`config.mk`:
```
export PLATFORM = ihp-sg13g2
export DESIGN_NAME = vga_glyph_blitter
export DESIGN_NICKNAME = d
export VERILOG_FILES = /design/src/rtl/vga_pkg.sv /design/src/rtl/vga_blit_clip.sv /design/src/rtl/vga_glyph_blitter.sv
export SDC_FILE = /design/constraint.sdc
export NUM_CORES = 1
export LEC_CHECK = 0
export BUFFER_PORTS_ARGS = -buffer_cell sg13g2_buf_4
export CAP_MARGIN = 5
export CORE_ASPECT_RATIO = 0.6
export CORE_MARGIN = 20
export CORE_UTILIZATION = 40
export DETAILED_ROUTE_END_ITERATION = 10
export MAX_ROUTING_LAYER = Metal4
export SLEW_MARGIN = 15
export SYNTH_ARGS = -nofsm -noshare
export SYNTH_HDL_FRONTEND = slang
export SYNTH_SLANG_ARGS = --single-unit
```
`constraint.sdc`:
```
create_clock -name clk -period 1.69 [get_ports clk]
set_clock_uncertainty 0.1 [all_clocks]
set_input_delay 0.0845 -clock clk [delete_from_list [all_inputs] [get_ports clk]]
set_output_delay 0.0845 -clock clk [all_outputs]
set_load 0.02 [all_outputs]
```
`src/rtl/vga_pkg.sv`:
```
`default_nettype none
// ============================================================================
// Module   : vga_pkg
// Purpose  : Shared definitions for the VGA plotting blocks:
//            - the glyph blitter state encoding
//            - default screen limits (160x120 adapter)
//            - named 3-bit RGB colour constants
// Ports    : none (package)
// Revision : 1.0 - initial release
// ============================================================================
package vga_pkg;

  typedef enum logic [2:0] {
    ST_IDLE  = 3'd0,
    ST_FETCH = 3'd1,
    ST_WAIT  = 3'd2,
    ST_DRAW  = 3'd3,
    ST_DONE  = 3'd4
  } blit_state_t;

  localparam int XMAX_DEF = 159;
  localparam int YMAX_DEF = 119;

  // 3-bit colour is {R, G, B}
  localparam logic [2:0] c_col_black   = 3'b000;
  localparam logic [2:0] c_col_blue    = 3'b001;
  localparam logic [2:0] c_col_green   = 3'b010;
  localparam logic [2:0] c_col_cyan    = 3'b011;
  localparam logic [2:0] c_col_red     = 3'b100;
  localparam logic [2:0] c_col_magenta = 3'b101;
  localparam logic [2:0] c_col_yellow  = 3'b110;
  localparam logic [2:0] c_col_white   = 3'b111;

endpackage : vga_pkg
`default_nettype wire

```
`src/rtl/vga_blit_clip.sv`:
```
`default_nettype none
// ============================================================================
// Module   : vga_blit_clip
// Purpose  : Combinational pixel coordinate generator with screen clipping.
//            The base + offset sums are formed one bit wider than the screen
//            coordinates, so an overflowing sum is seen as off-screen instead
//            of wrapping back to the left or top edge.
// Ports    : i_base_x/i_base_y - top-left corner of the object
//            i_col/i_row       - offset inside the object
//            o_x/o_y           - truncated pixel coordinates
//            o_visible         - 1 when the wide sums lie inside the screen
// Revision : 1.0 - initial release
// ============================================================================
module vga_blit_clip
  import vga_pkg::*;
#(
  parameter int XW   = 8,
  parameter int YW   = 7,
  parameter int CLW  = 3,
  parameter int RW   = 3,
  parameter int XMAX = XMAX_DEF,
  parameter int YMAX = YMAX_DEF
) (
  input  logic [XW-1:0]  i_base_x,
  input  logic [YW-1:0]  i_base_y,
  input  logic [CLW-1:0] i_col,
  input  logic [RW-1:0]  i_row,
  output logic [XW-1:0]  o_x,
  output logic [YW-1:0]  o_y,
  output logic           o_visible
);

  localparam logic [XW:0] c_xmax = (XW+1)'(XMAX);
  localparam logic [YW:0] c_ymax = (YW+1)'(YMAX);

  logic [XW:0] w_x_wide;
  logic [YW:0] w_y_wide;

  assign w_x_wide  = (XW+1)'(i_base_x) + (XW+1)'(i_col);
  assign w_y_wide  = (YW+1)'(i_base_y) + (YW+1)'(i_row);
  assign o_x       = w_x_wide[XW-1:0];
  assign o_y       = w_y_wide[YW-1:0];
  assign o_visible = (w_x_wide <= c_xmax) && (w_y_wide <= c_ymax);

endmodule : vga_blit_clip
`default_nettype wire

```
`src/rtl/vga_glyph_blitter.sv`:
```
`default_nettype none
// ============================================================================
// Module   : vga_glyph_blitter
// Purpose  : Draws one GW x GH glyph per command as a stream of single-pixel
//            plot writes, fetching bitmap rows from a synchronous glyph ROM.
//            Supports transparent/opaque background and screen clipping.
// Ports    : clk, reset                - clock, async active-high reset
//            cmd_valid/cmd_ready       - command handshake (ready only in IDLE)
//            cmd_x/y/glyph/fg/bg/opaque- command fields, captured on accept
//            rom_addr/rom_data         - glyph ROM, data one cycle after addr
//            pix_x/y/colour/plot       - registered plot write to VGA adapter
//            busy                      - command in progress
//            done                      - one-cycle pulse after last pixel slot
// Revision : 1.0 - initial release
// ============================================================================
module vga_glyph_blitter
  import vga_pkg::*;
#(
  parameter int XW   = 8,
  parameter int YW   = 7,
  parameter int CW   = 3,
  parameter int GW   = 8,
  parameter int GH   = 8,
  parameter int IW   = 5,
  parameter int XMAX = XMAX_DEF,
  parameter int YMAX = YMAX_DEF
) (
  input  logic                      clk,
  input  logic                      reset,
  input  logic                      cmd_valid,
  output logic                      cmd_ready,
  input  logic [XW-1:0]             cmd_x,
  input  logic [YW-1:0]             cmd_y,
  input  logic [IW-1:0]             cmd_glyph,
  input  logic [CW-1:0]             cmd_fg,
  input  logic [CW-1:0]             cmd_bg,
  input  logic                      cmd_opaque,
  output logic [IW+$clog2(GH)-1:0]  rom_addr,
  input  logic [GW-1:0]             rom_data,
  output logic [XW-1:0]             pix_x,
  output logic [YW-1:0]             pix_y,
  output logic [CW-1:0]             pix_colour,
  output logic                      pix_plot,
  output logic                      busy,
  output logic                      done
);

  localparam int RW  = $clog2(GH);
  localparam int CLW = (GW > 1) ? $clog2(GW) : 1;

  blit_state_t         r_state;
  logic [XW-1:0]       r_x;
  logic [YW-1:0]       r_y;
  logic [IW-1:0]       r_glyph;
  logic [CW-1:0]       r_fg;
  logic [CW-1:0]       r_bg;
  logic                r_opaque;
  logic [RW-1:0]       r_row;
  logic [CLW-1:0]      r_col;
  logic [GW-1:0]       r_bits;
  logic [IW+RW-1:0]    r_rom_addr;
  logic [XW-1:0]       r_pix_x;
  logic [YW-1:0]       r_pix_y;
  logic [CW-1:0]       r_pix_colour;
  logic                r_pix_plot;
  logic                r_busy;
  logic                r_done;

  logic                w_accept;
  logic [XW-1:0]       w_x;
  logic [YW-1:0]       w_y;
  logic                w_visible;

  // Gated by reset so the CPU never sees ready while the block is held.
  assign cmd_ready = (r_state == ST_IDLE) && !reset;
  assign w_accept  = cmd_valid && cmd_ready;

  vga_blit_clip #(
    .XW   (XW),
    .YW   (YW),
    .CLW  (CLW),
    .RW   (RW),
    .XMAX (XMAX),
    .YMAX (YMAX)
  ) u_clip (
    .i_base_x  (r_x),
    .i_base_y  (r_y),
    .i_col     (r_col),
    .i_row     (r_row),
    .o_x       (w_x),
    .o_y       (w_y),
    .o_visible (w_visible)
  );

  always_ff @(posedge clk or posedge reset) begin
    if (reset) begin
      r_state      <= ST_IDLE;
      r_x          <= '0;
      r_y          <= '0;
      r_glyph      <= '0;
      r_fg         <= '0;
      r_bg         <= '0;
      r_opaque     <= 1'b0;
      r_row        <= '0;
      r_col        <= '0;
      r_bits       <= '0;
      r_rom_addr   <= '0;
      r_pix_x      <= '0;
      r_pix_y      <= '0;
      r_pix_colour <= CW'(c_col_black);
      r_pix_plot   <= 1'b0;
      r_busy       <= 1'b0;
      r_done       <= 1'b0;
    end else begin
      r_pix_plot <= 1'b0;
      r_done     <= 1'b0;
      case (r_state)
        ST_IDLE: begin
          if (w_accept) begin
            r_x        <= cmd_x;
            r_y        <= cmd_y;
            r_glyph    <= cmd_glyph;
            r_fg       <= cmd_fg;
            r_bg       <= cmd_bg;
            r_opaque   <= cmd_opaque;
            r_row      <= '0;
            r_col      <= '0;
            // Address is loaded on entry to FETCH so the synchronous ROM
            // samples it at the end of FETCH and returns data during WAIT.
            r_rom_addr <= {cmd_glyph, RW'(0)};
            r_busy     <= 1'b1;
            r_state    <= ST_FETCH;
          end
        end
        ST_FETCH: begin
          r_state <= ST_WAIT;
        end
        ST_WAIT: begin
          r_bits  <= rom_data;
          r_state <= ST_DRAW;
        end
        ST_DRAW: begin
          // The row register shifts left, so its MSB is always the pixel of
          // the current column (leftmost pixel first).
          r_pix_x      <= w_x;
          r_pix_y      <= w_y;
          r_pix_colour <= r_bits[GW-1] ? r_fg : r_bg;
          r_pix_plot   <= w_visible && (r_bits[GW-1] || r_opaque);
          r_bits       <= r_bits << 1;
          if (r_col == CLW'(GW-1)) begin
            if (r_row == RW'(GH-1)) begin
              r_done  <= 1'b1;
              r_state <= ST_DONE;
            end else begin
              r_row      <= r_row + RW'(1);
              r_col      <= '0;
              r_rom_addr <= {r_glyph, r_row + RW'(1)};
              r_state    <= ST_FETCH;
            end
          end else begin
            r_col <= r_col + CLW'(1);
          end
        end
        ST_DONE: begin
          r_busy  <= 1'b0;
          r_state <= ST_IDLE;
        end
        default: begin
          r_busy  <= 1'b0;
          r_state <= ST_IDLE;
        end
      endcase
    end
  end

  assign rom_addr   = r_rom_addr;
  assign pix_x      = r_pix_x;
  assign pix_y      = r_pix_y;
  assign pix_colour = r_pix_colour;
  assign pix_plot   = r_pix_plot;
  assign busy       = r_busy;
  assign done       = r_done;

endmodule : vga_glyph_blitter
`default_nettype wire

```
==> metrics.txt, run 1 <==
RSZ-0062 raised after global routing no; synthesis-stage register bit count 70; Mapped Area 0.00589 sq mm; dpl cell area 0.00694 sq mm; diode count 0; Post-Syn Nets 330; max-fanout violation count 1; Overall Global Routing Usage 0.0818; drt wl/cell 24.6 um; Post-synth top cells 70 x dfrbpq_1, 39 x mux2_1, 27 x nand2_1, 27 x o21ai_1, 23 x a21oi_1; leading area contributor after synthesis dfrbpq_1; setup TNS 0 ns; final period utilization 0.883; FMAX 0.670 GHz; Root Driver buf_8; Distinct cells, synth 30; final hold violation count 0; Resize count post-CTS 0; final WL 10900 um; Layout Utilization 0.589; CP max FO 8; design area approximately 0.0084 sq mm; Starting Density 0.415; CTS tree built; die area 0.0264 sq mm; vias in the first global route 2746; failing checks fanout limit; I/O pins 68; DRC violation count after routing 0; CTS buffer count 17; cell count after synthesis just under 300; routed wl Metal3 5600 um; sequential-to-total area share from yosys stat 0.582; status finished, violations left; critical path endpoint r_state[0]$_DFFE_PP0P_; first-pass GRT wire length 17200 um; WP data arrival ~1.6 ns; DP HPWL 8100 um; GRT overflow 0; post-CTS setup buffers 0; reg2reg start r_col[1]$_DFFE_PP0P_; fill cell count 711; WL Metal4 82 um; clock-pin transition on the worst setup and hold timing paths 0.03 ns; worst setup margin 0.198 ns; Crit path required time ~1.8 ns; initial DRC count 75; vias per inst 5.53; area delta synth->final 42.0%; Core Region 0.0142 sq mm; # hold bufs at CTS 38; Clk Latency, worst-skew pair around 0.29 ns; share of cells above drive strength 1 0.201; reg-to-reg endpoint r_state[0]$_DFFE_PP0P_; dominant cell by count in the synthesized netlist dfrbpq_1; ys flop type dfrbpq_1; largest cells by area after synthesis dfrbpq_1 58%, mux2_1 12%, o21ai_1 4.2%; hold_ws 0.186 ns; critical path capture point type register; CP Launch Point r_col[1]$_DFFE_PP0P_; nets@finish 472; FF+latch area around 0.0034 sq mm; CP startpoint kind register; die height between 100 and 150 um; R2R setup slack 0.20 ns; CTS max path bufs 2; kind of critical path reg2reg; Sink Count 70; dpl ws 0.257 ns; Max-Slew Margin vs Limit 0.832; Metal2 wire length between 5000 and 6000 um; Reg2Reg Depth 6; remaining antenna violation count after routing 0; Rows 24; area of the multi-input gates 0.00225 sq mm; Min-Delay Path Class reg2reg; port bufs 67; H-tree levels 4; Worst IR Drop VDD 9.26 mV; Synth top area share 0.582; leakage power between 400 and 500 nW; worst-margin pin slew approximately 0.42 ns; Chip Width 197 um; Synthesis Warnings 1; number of antenna violations at the first check in global routing 0; Avg Cell Area, Syn 20.2 sq um; first-pass iteration count of the detailed router 4; via count 2445; Pwr Density 946 mW/mm^2; final count of negative-setup-slack endpoints 0; gpl congestion 0.642; Tapcells 0; Tmin final 1.49 ns; max-slew violations 0; max_cap viols 0; largest net degree at the start of global routing 17
==> power breakdown <==
group | switching (W) | internal (W)
registers | 0.000378 | 0.00335
clock network | 0.000574 | 0.00143
logic | 0.00100 | 0.00117
total | 0.00196 | 0.00596
==> final cells by class <==
cell class / count / area share
Clock buffer: 17 / 0.0896
Clock inverter: 10 / 0.00651
Inverter: 8 / 0.00520
Multi-Input combinational cell: 198 / 0.268
Sequential cell: 70 / 0.410
Timing Repair Buffer: 139 / 0.220
==> layer usage <==
metal / part of all wire / global-route usage / up-vias
Metal5: 0 / - / -
Metal4: 0.0075 / 0 / 0
Metal3: 0.51 / 0.110 / 20
Metal2: 0.48 / 0.126 / 1072
Metal1: - / - / 1353
==> per-stage QoR <==
stage / total power (W) / cells
floorplan: 0.00520 / 292
global placement: 0.00584 / 377
detailed placement: 0.00588 / 377
CTS: 0.00798 / 442
global route: 0.00831 / 442
finish: 0.00792 / 442
==> worst min path at each step <==
| stage | start | end | slack [ns] | cells past startpoint |
|---|---|---|---|---|
| floorplan | reset | cmd_ready | 0.11 | 1 |
| global placement | pix_y[0]$_DFFE_PP0P_ | pix_y[0]$_DFFE_PP0P_ | 0.18 | 2 |
| detailed placement | pix_y[0]$_DFFE_PP0P_ | pix_y[0]$_DFFE_PP0P_ | 0.18 | 2 |
| CTS | pix_y[4]$_DFFE_PP0P_ | pix_y[4]$_DFFE_PP0P_ | 0.19 | 2 |
| global route | pix_y[2]$_DFFE_PP0P_ | pix_y[2]$_DFFE_PP0P_ | 0.20 | 2 |
| finish | pix_y[2]$_DFFE_PP0P_ | pix_y[2]$_DFFE_PP0P_ | 0.19 | 2 |
==> layout by cell type, fill, tap and decap left out, types with 14 or more instances in the layout <==
| cell | count |
|---|---|
| inv_1 | 18 |
| mux2_1 | 39 |
| a21oi_1 | 23 |
| nor2_1 | 16 |
| buf_16 | 16 |
| xnor2_1 | 14 |
| o21ai_1 | 27 |
| nand2_1 | 27 |
| dfrbpq_1 | 70 |
| buf_1 | 32 |
| buf_4 | 67 |
| dlygate4sd3_1 | 38 |
==> cell families (layout without fill, tap and decap cells) <==
| group | Yosys count | in the layout | share of synthesized area |
|---|---|---|---|
| multiplexers | 39 | 39 | 0.120 |
| flip-flops | 70 | 70 | 0.582 |
| AND/OR/NAND/NOR | 82 | 82 | 0.120 |
| buffers and inverters | 24 | 174 | 0.0369 |
| XOR/XNOR | 20 | 20 | 0.0493 |
| AO/OA/AOI/OAI | 57 | 57 | 0.0920 |
==> critical path, cell delays in order (launching register included) <==
cell and delay (ns):
dfrbpq_1 0.26, nand3_1 0.21, nor2_1 0.18, nand2_1 0.09, a22oi_1 0.09, dlygate4sd3_1 0.39
nor2_1 0.04
==> registers in the layout, summed over array words and instances, names as in the netlist, 3 cells and up <==
name        flops
pix_x           8
r_bits          8
r_x             8
pix_y           7
r_y             7
rom_addr        6
r_glyph         5
pix_colour      3
r_bg            3
r_col           3
r_fg            3
r_state         3
Note: power is estimated with default switching activity, not from simulation.
==> run 2, diff against run 1 <==
Clock period 1.69 ns to 1.6 ns, I/O delays scaled along.
==> run 2 against run 1 <==
Compared with the run above: the flow still finishes with violations (fanout limit); worst setup slack worse by 0.083 ns; core utilization stayed put; sequential power rose by 5.6%; combinational power up 7%; clock power rose by 6%; sequential share of layout area did not move; hold slack worse by 0.00056 ns; global-route usage increased by 0.42 points; cell area unchanged; highest routed layer unchanged.
==> metrics.txt, run 2 (synthesized netlist as in run 1, its figures left out) <==
CTS max path bufs 2; CP max stage cell dlygate4sd3_1; post-CTS setup buffers 0; Tmin final 1.49 ns; Starting Density 0.415; vias in the first global route 2828; CP Buf/Inv Count 2; Pwr Density 1000 mW/mm^2; share of cells above drive strength 1 0.209; Worst IR Drop VDD 28.3 mV; number of antenna violations at the first check in global routing 0; nets@finish 471; area of the multi-input gates between 0.002 and 0.0025 sq mm; leakage power 442 nW; via count 2501; first-pass GRT wire length roughly 18000 um; gpl congestion 0.625; max_cap viols 0; Core Region 0.0142 sq mm; FMAX 0.673 GHz; DP HPWL about 8000 um; Layout Utilization 0.589; CP max FO 5; WL Metal4 96 um; CP cell instances buf_1, nand3_1, nor2_2, nand2_1, a22oi_1, dlygate4sd3_1, nor2_1; Sink Count 70; most common cell after layout, fill and taps aside dfrbpq_1; fill cell count 720; first-pass iteration count of the detailed router 4; final WL 11300 um; initial DRC count 128; Metal2 wire length 5440 um; WP data arrival 1.56 ns; Root Driver buf_8; CP startpoint kind register; setup TNS 0 ns; worst-margin pin slew ~0.3 ns; max-fanout violation count 1; GRT overflow 0; final hold violation count 0; clock-pin transition on the worst setup and hold timing paths 0.03 ns; failing checks fanout limit; largest net degree at the start of global routing 17; drt wl/cell between 20 and 30 um; diode count 0; Max-Slew Margin vs Limit 0.877; CTS tree built; CP max stage delay 0.40 ns; DRC violation count after routing 0; FF+latch area 0.00343 sq mm; Min-Delay Path Class reg2reg; Overall Global Routing Usage 0.0860; kind of critical path reg2reg; most frequent cells in the layout 70 x dfrbpq_1, 67 x buf_4, 39 x mux2_1; remaining antenna violation count after routing 0; die height 134 um; H-tree levels 4; die area between 0.02 and 0.03 sq mm; I/O pins 68; largest delay contributor family on the critical path buffers and inverters; port bufs 67; CTS buffer count 17; routed wl Metal3 5780 um; Clk Latency, worst-skew pair 0.30 ns; RSZ-0062 raised after global routing no; status finished, violations left; Tapcells 0; final count of negative-setup-slack endpoints 0; Rows 24; Crit path required time 1.67 ns; max-slew violations 0; vias per inst between 5 and 6; area delta synth->final 42.0%; critical path capture point type register; final period utilization 0.929; Chip Width 197 um
## run 2: changes by cell type in the layout (fill, tap and decap cells not counted), sizes merged
cell / change
buf: -1
## run 2: worst reg2reg max path, stage delays in order, from the launching register on
cell and delay [ns]:
dfrbpq_1 0.23, buf_1 0.15, nand3_1 0.19, nor2_2 0.12, nand2_1 0.07, a22oi_1 0.09
dlygate4sd3_1 0.40, nor2_1 0.04
## run 2: per-layer routing
metal | part of all wire | GRT usage | vias up
Metal1 | - | - | 1352
Metal3 | 0.51 | 0.112 | 16
Metal4 | 0.0085 | 0 | 0
Metal2 | 0.48 | 0.137 | 1133
Metal5 | 0 | - | -
## run 2: repair_timing
action,4_1_cts,5_1_grt
gates resized for setup,0,1
setup endpoints to repair,0,1
hold buffers,38,0
hold endpoints to repair,44,0
## run 2: where the power goes
part	switching, W	internal [W]	total [W]
Combinational	0.00109	0.00124	0.00233
Clock	0.000614	0.00151	0.00213
Sequential	0.000394	0.00354	0.00394
## run 2: path summary, 6_finish.rpt
check                                     start                endpoint  slack, ns  depth (start not counted)
max in group asynchronous                 reset      r_x[6]$_DFFE_PP0P_       0.54                          5
max                        r_row[0]$_DFFE_PP0P_  r_state[0]$_DFFE_PP0P_       0.11                          7
max reg2reg                r_row[0]$_DFFE_PP0P_  r_state[0]$_DFFE_PP0P_       0.11                          7
min in group asynchronous                 reset  r_state[1]$_DFFE_PP0P_       0.32                          3
min                        pix_y[0]$_DFFE_PP0P_    pix_y[0]$_DFFE_PP0P_       0.19                          2
min reg2reg                pix_y[0]$_DFFE_PP0P_    pix_y[0]$_DFFE_PP0P_       0.19                          2
## run 2: layout make-up
class,count,area share
clock buffer,17,0.0896
timing repair buffer,138,0.220
multi-input combinational,198,0.269
inverter,8,0.00542
sequential,70,0.410
clock inverter,10,0.00651
## run 2: stage by stage
stage	power, W	std cells	hold WS [ns]	setup slack (ns)	instance area, sq um
after floorplan	0.00549	292	0.100	0.366	5890
after global placement	0.00617	376	0.176	0.297	6940
after detailed placement	0.00621	376	0.176	0.235	6940
after CTS	0.00847	441	0.190	0.134	8360
after global routing	0.00883	441	0.200	0.0303	8370
final	0.00839	441	0.185	0.114	8370
==> run 3, diff against run 2 <==
--- a/config.mk
+++ b/config.mk
@@ -13,5 +13,4 @@
 export DETAILED_ROUTE_END_ITERATION = 10
 export MAX_ROUTING_LAYER = Metal4
-export SLEW_MARGIN = 15
 export SYNTH_ARGS = -nofsm -noshare
 export SYNTH_HDL_FRONTEND = slang
==> constraint.sdc (replaced) <==
create_clock -name clk -period 1.6 [get_ports clk]
set_clock_uncertainty 0.1 [all_clocks]
set_input_delay 0 -clock clk [delete_from_list [all_inputs] [get_ports clk]]
set_output_delay 0 -clock clk [all_outputs]
set_load 0.02 [all_outputs]
==> run 3 against run 2 <==
Compared with the run above: hold slack got worse by 0.0077 ns; maximum frequency rose by 1.2%; sequential power barely moved; cell area rose by 0.72%; die area did not move; the flow still finishes with violations (fanout limit); critical path depth did not move; combinational power barely moved; flip-flop and latch count did not move.
==> metrics.txt, run 3 (synthesized netlist as in run 1, its figures left out) <==
Clk Latency, worst-skew pair 0.29 ns; most frequent cells in the layout 70 x dfrbpq_1, 68 x buf_4, 39 x mux2_1; number of antenna violations at the first check in global routing 0; GRT overflow 0; WL Metal4 110 um; area delta synth->final 43.0%; FF+latch area between 0.003 and 0.004 sq mm; Tmin final 1.47 ns; routed wl Metal3 5590 um; first-pass iteration count of the detailed router 4; Core Region 0.0142 sq mm; via count between 2k and 2.5k; DRC violation count after routing 0; Crit path required time between 1.5 and 2 ns; fill cell count approximately 700; final period utilization 0.917; CTS max path bufs 2; placed insts 381; die area 0.0264 sq mm; sequential fraction of design power 0.469; failing checks fanout limit; Root Driver buf_8; CP startpoint kind register; Net Switching 0.00206 W; leakage power 442 nW; max_cap viols 0; most common cell after layout, fill and taps aside dfrbpq_1; Pwr Density 995 mW/mm^2; hold_ws roughly 0.18 ns; vias per inst 5.52; Starting Density 0.415; DP HPWL 8220 um; RSZ-0062 raised after global routing no; worst-margin pin slew 0.302 ns; CP max stage delay 0.40 ns; logic gate share of total power 0.280; H-tree levels 4; Most common cell on crit path nor2_1; Min-Delay Path Class in2reg; max-fanout violation count 1; port bufs between 60 and 70; FMAX around 0.7 GHz; CP max FO 5; Layout Cells excl Fill 447; die height 134 um; Power Total 0.00838 W; max-slew violations 0; Metal2 wire length 5260 um; CP cell instances buf_1, nand3_1, nor2_1, nand2_1, a22oi_1, dlygate4sd3_1, nor2_1; Resize count post-CTS 0; Chip Width around 200 um; first-pass GRT wire length between 15000 and 20000 um; CTS buffer count 17; Sw Ratio 0.246; area of the multi-input gates 0.00225 sq mm; clock-pin transition on the worst setup and hold timing paths 0.03 ns; largest net degree at the start of global routing 17; WP data arrival 1.54 ns; initial DRC count slightly below 80; vias in the first global route 2774; Rows 24; clock power share 0.251; Worst IR Drop VDD 17.5 mV; diode count 0; Sink Count 70; critical path capture point type register; dpl cell area 0.00699 sq mm; design area about 0.0084 sq mm; CP max stage cell dlygate4sd3_1; final count of negative-setup-slack endpoints 0; CTS tree built; P_int roughly 0.0063 W; nets@finish 477; drt wl/cell 24.5 um; status finished, violations left; final WL 11000 um; Tapcells 0; final hold violation count 0; setup TNS 0 ns; gpl congestion roughly 0.64; Max-Slew Margin vs Limit 0.879; kind of critical path reg2reg; Overall Global Routing Usage 0.0832; remaining antenna violation count after routing 0; share of cells above drive strength 1 0.204; I/O pins 68
run 3: changes by cell type in the layout (fill, tap and decap cells not counted), sizes merged:
cell	before	now
buf	117	123
run 3: power groups by stage:
| stage | registers, W | clock network, W | logic [W] |
|---|---|---|---|
| after floorplan | 0.00401 | 0 | 0.00148 |
| after global placement | 0.00395 | 0 | 0.00226 |
| after detailed placement | 0.00396 | 0 | 0.00228 |
| after CTS | 0.00395 | 0.00213 | 0.00238 |
| after global routing | 0.00401 | 0.00220 | 0.00261 |
| final | 0.00393 | 0.00210 | 0.00235 |
run 3: worst paths after layout:
kind	startpoint	endpoint	slack, ns	cells after the start
min in group asynchronous	reset	r_opaque$_DFFE_PP0P_	0.36	3
worst min-delay path	cmd_y[3]	r_y[3]$_DFFE_PP0P_	0.18	3
max in group asynchronous	reset	r_col[0]$_DFFE_PP0P_	0.43	6
worst max register to register	r_row[0]$_DFFE_PP0P_	r_state[0]$_DFFE_PP0P_	0.13	7
worst max-delay path	r_row[0]$_DFFE_PP0P_	r_state[0]$_DFFE_PP0P_	0.13	7
worst min register to register	pix_y[4]$_DFFE_PP0P_	pix_y[4]$_DFFE_PP0P_	0.18	2
run 3: repair_timing:
item                       in CTS  in global routing
hold endpoints to repair       48                  0
hold buffers                   38                  0
setup endpoints to repair       0                  1
setup buffers                   0                  1
run 3: worst max-delay path: cells and delay by family, from the launching register on:
kind,cells,cell delay (ns)
and+or+nand+nor,4,0.37
buffers and inverters,2,0.55
AOI/OAI and AO/OA,1,0.10
DFF,1,0.23
run 3: layout make-up:
type,instances,share of cell area
flip-flops and latches,70,0.407
multi-input cells,198,0.267
repair buffers,144,0.226
clock buffers,17,0.0889
clock inverters,10,0.00646
inverters,8,0.00517
run 3: per-stage QoR:
| stage | utilization | worst slack [ns] |
|---|---|---|
| 2_1_floorplan | - | 0.0711 |
| 3_3_place_gp | 0.492 | 0.322 |
| 3_5_place_dp | 0.493 | 0.274 |
| 4_1_cts | 0.593 | 0.103 |
| 5_1_grt | 0.594 | 0.0261 |
| 6_report | 0.594 | 0.132 |
run 3: per-layer routing:
layer   share of wire  vias up  GRT usage
Metal1              -     1368          -
Metal2           0.48     1077      0.132
Metal3           0.51       23      0.109
Metal4          0.010        0          0
Metal5              0        -          -
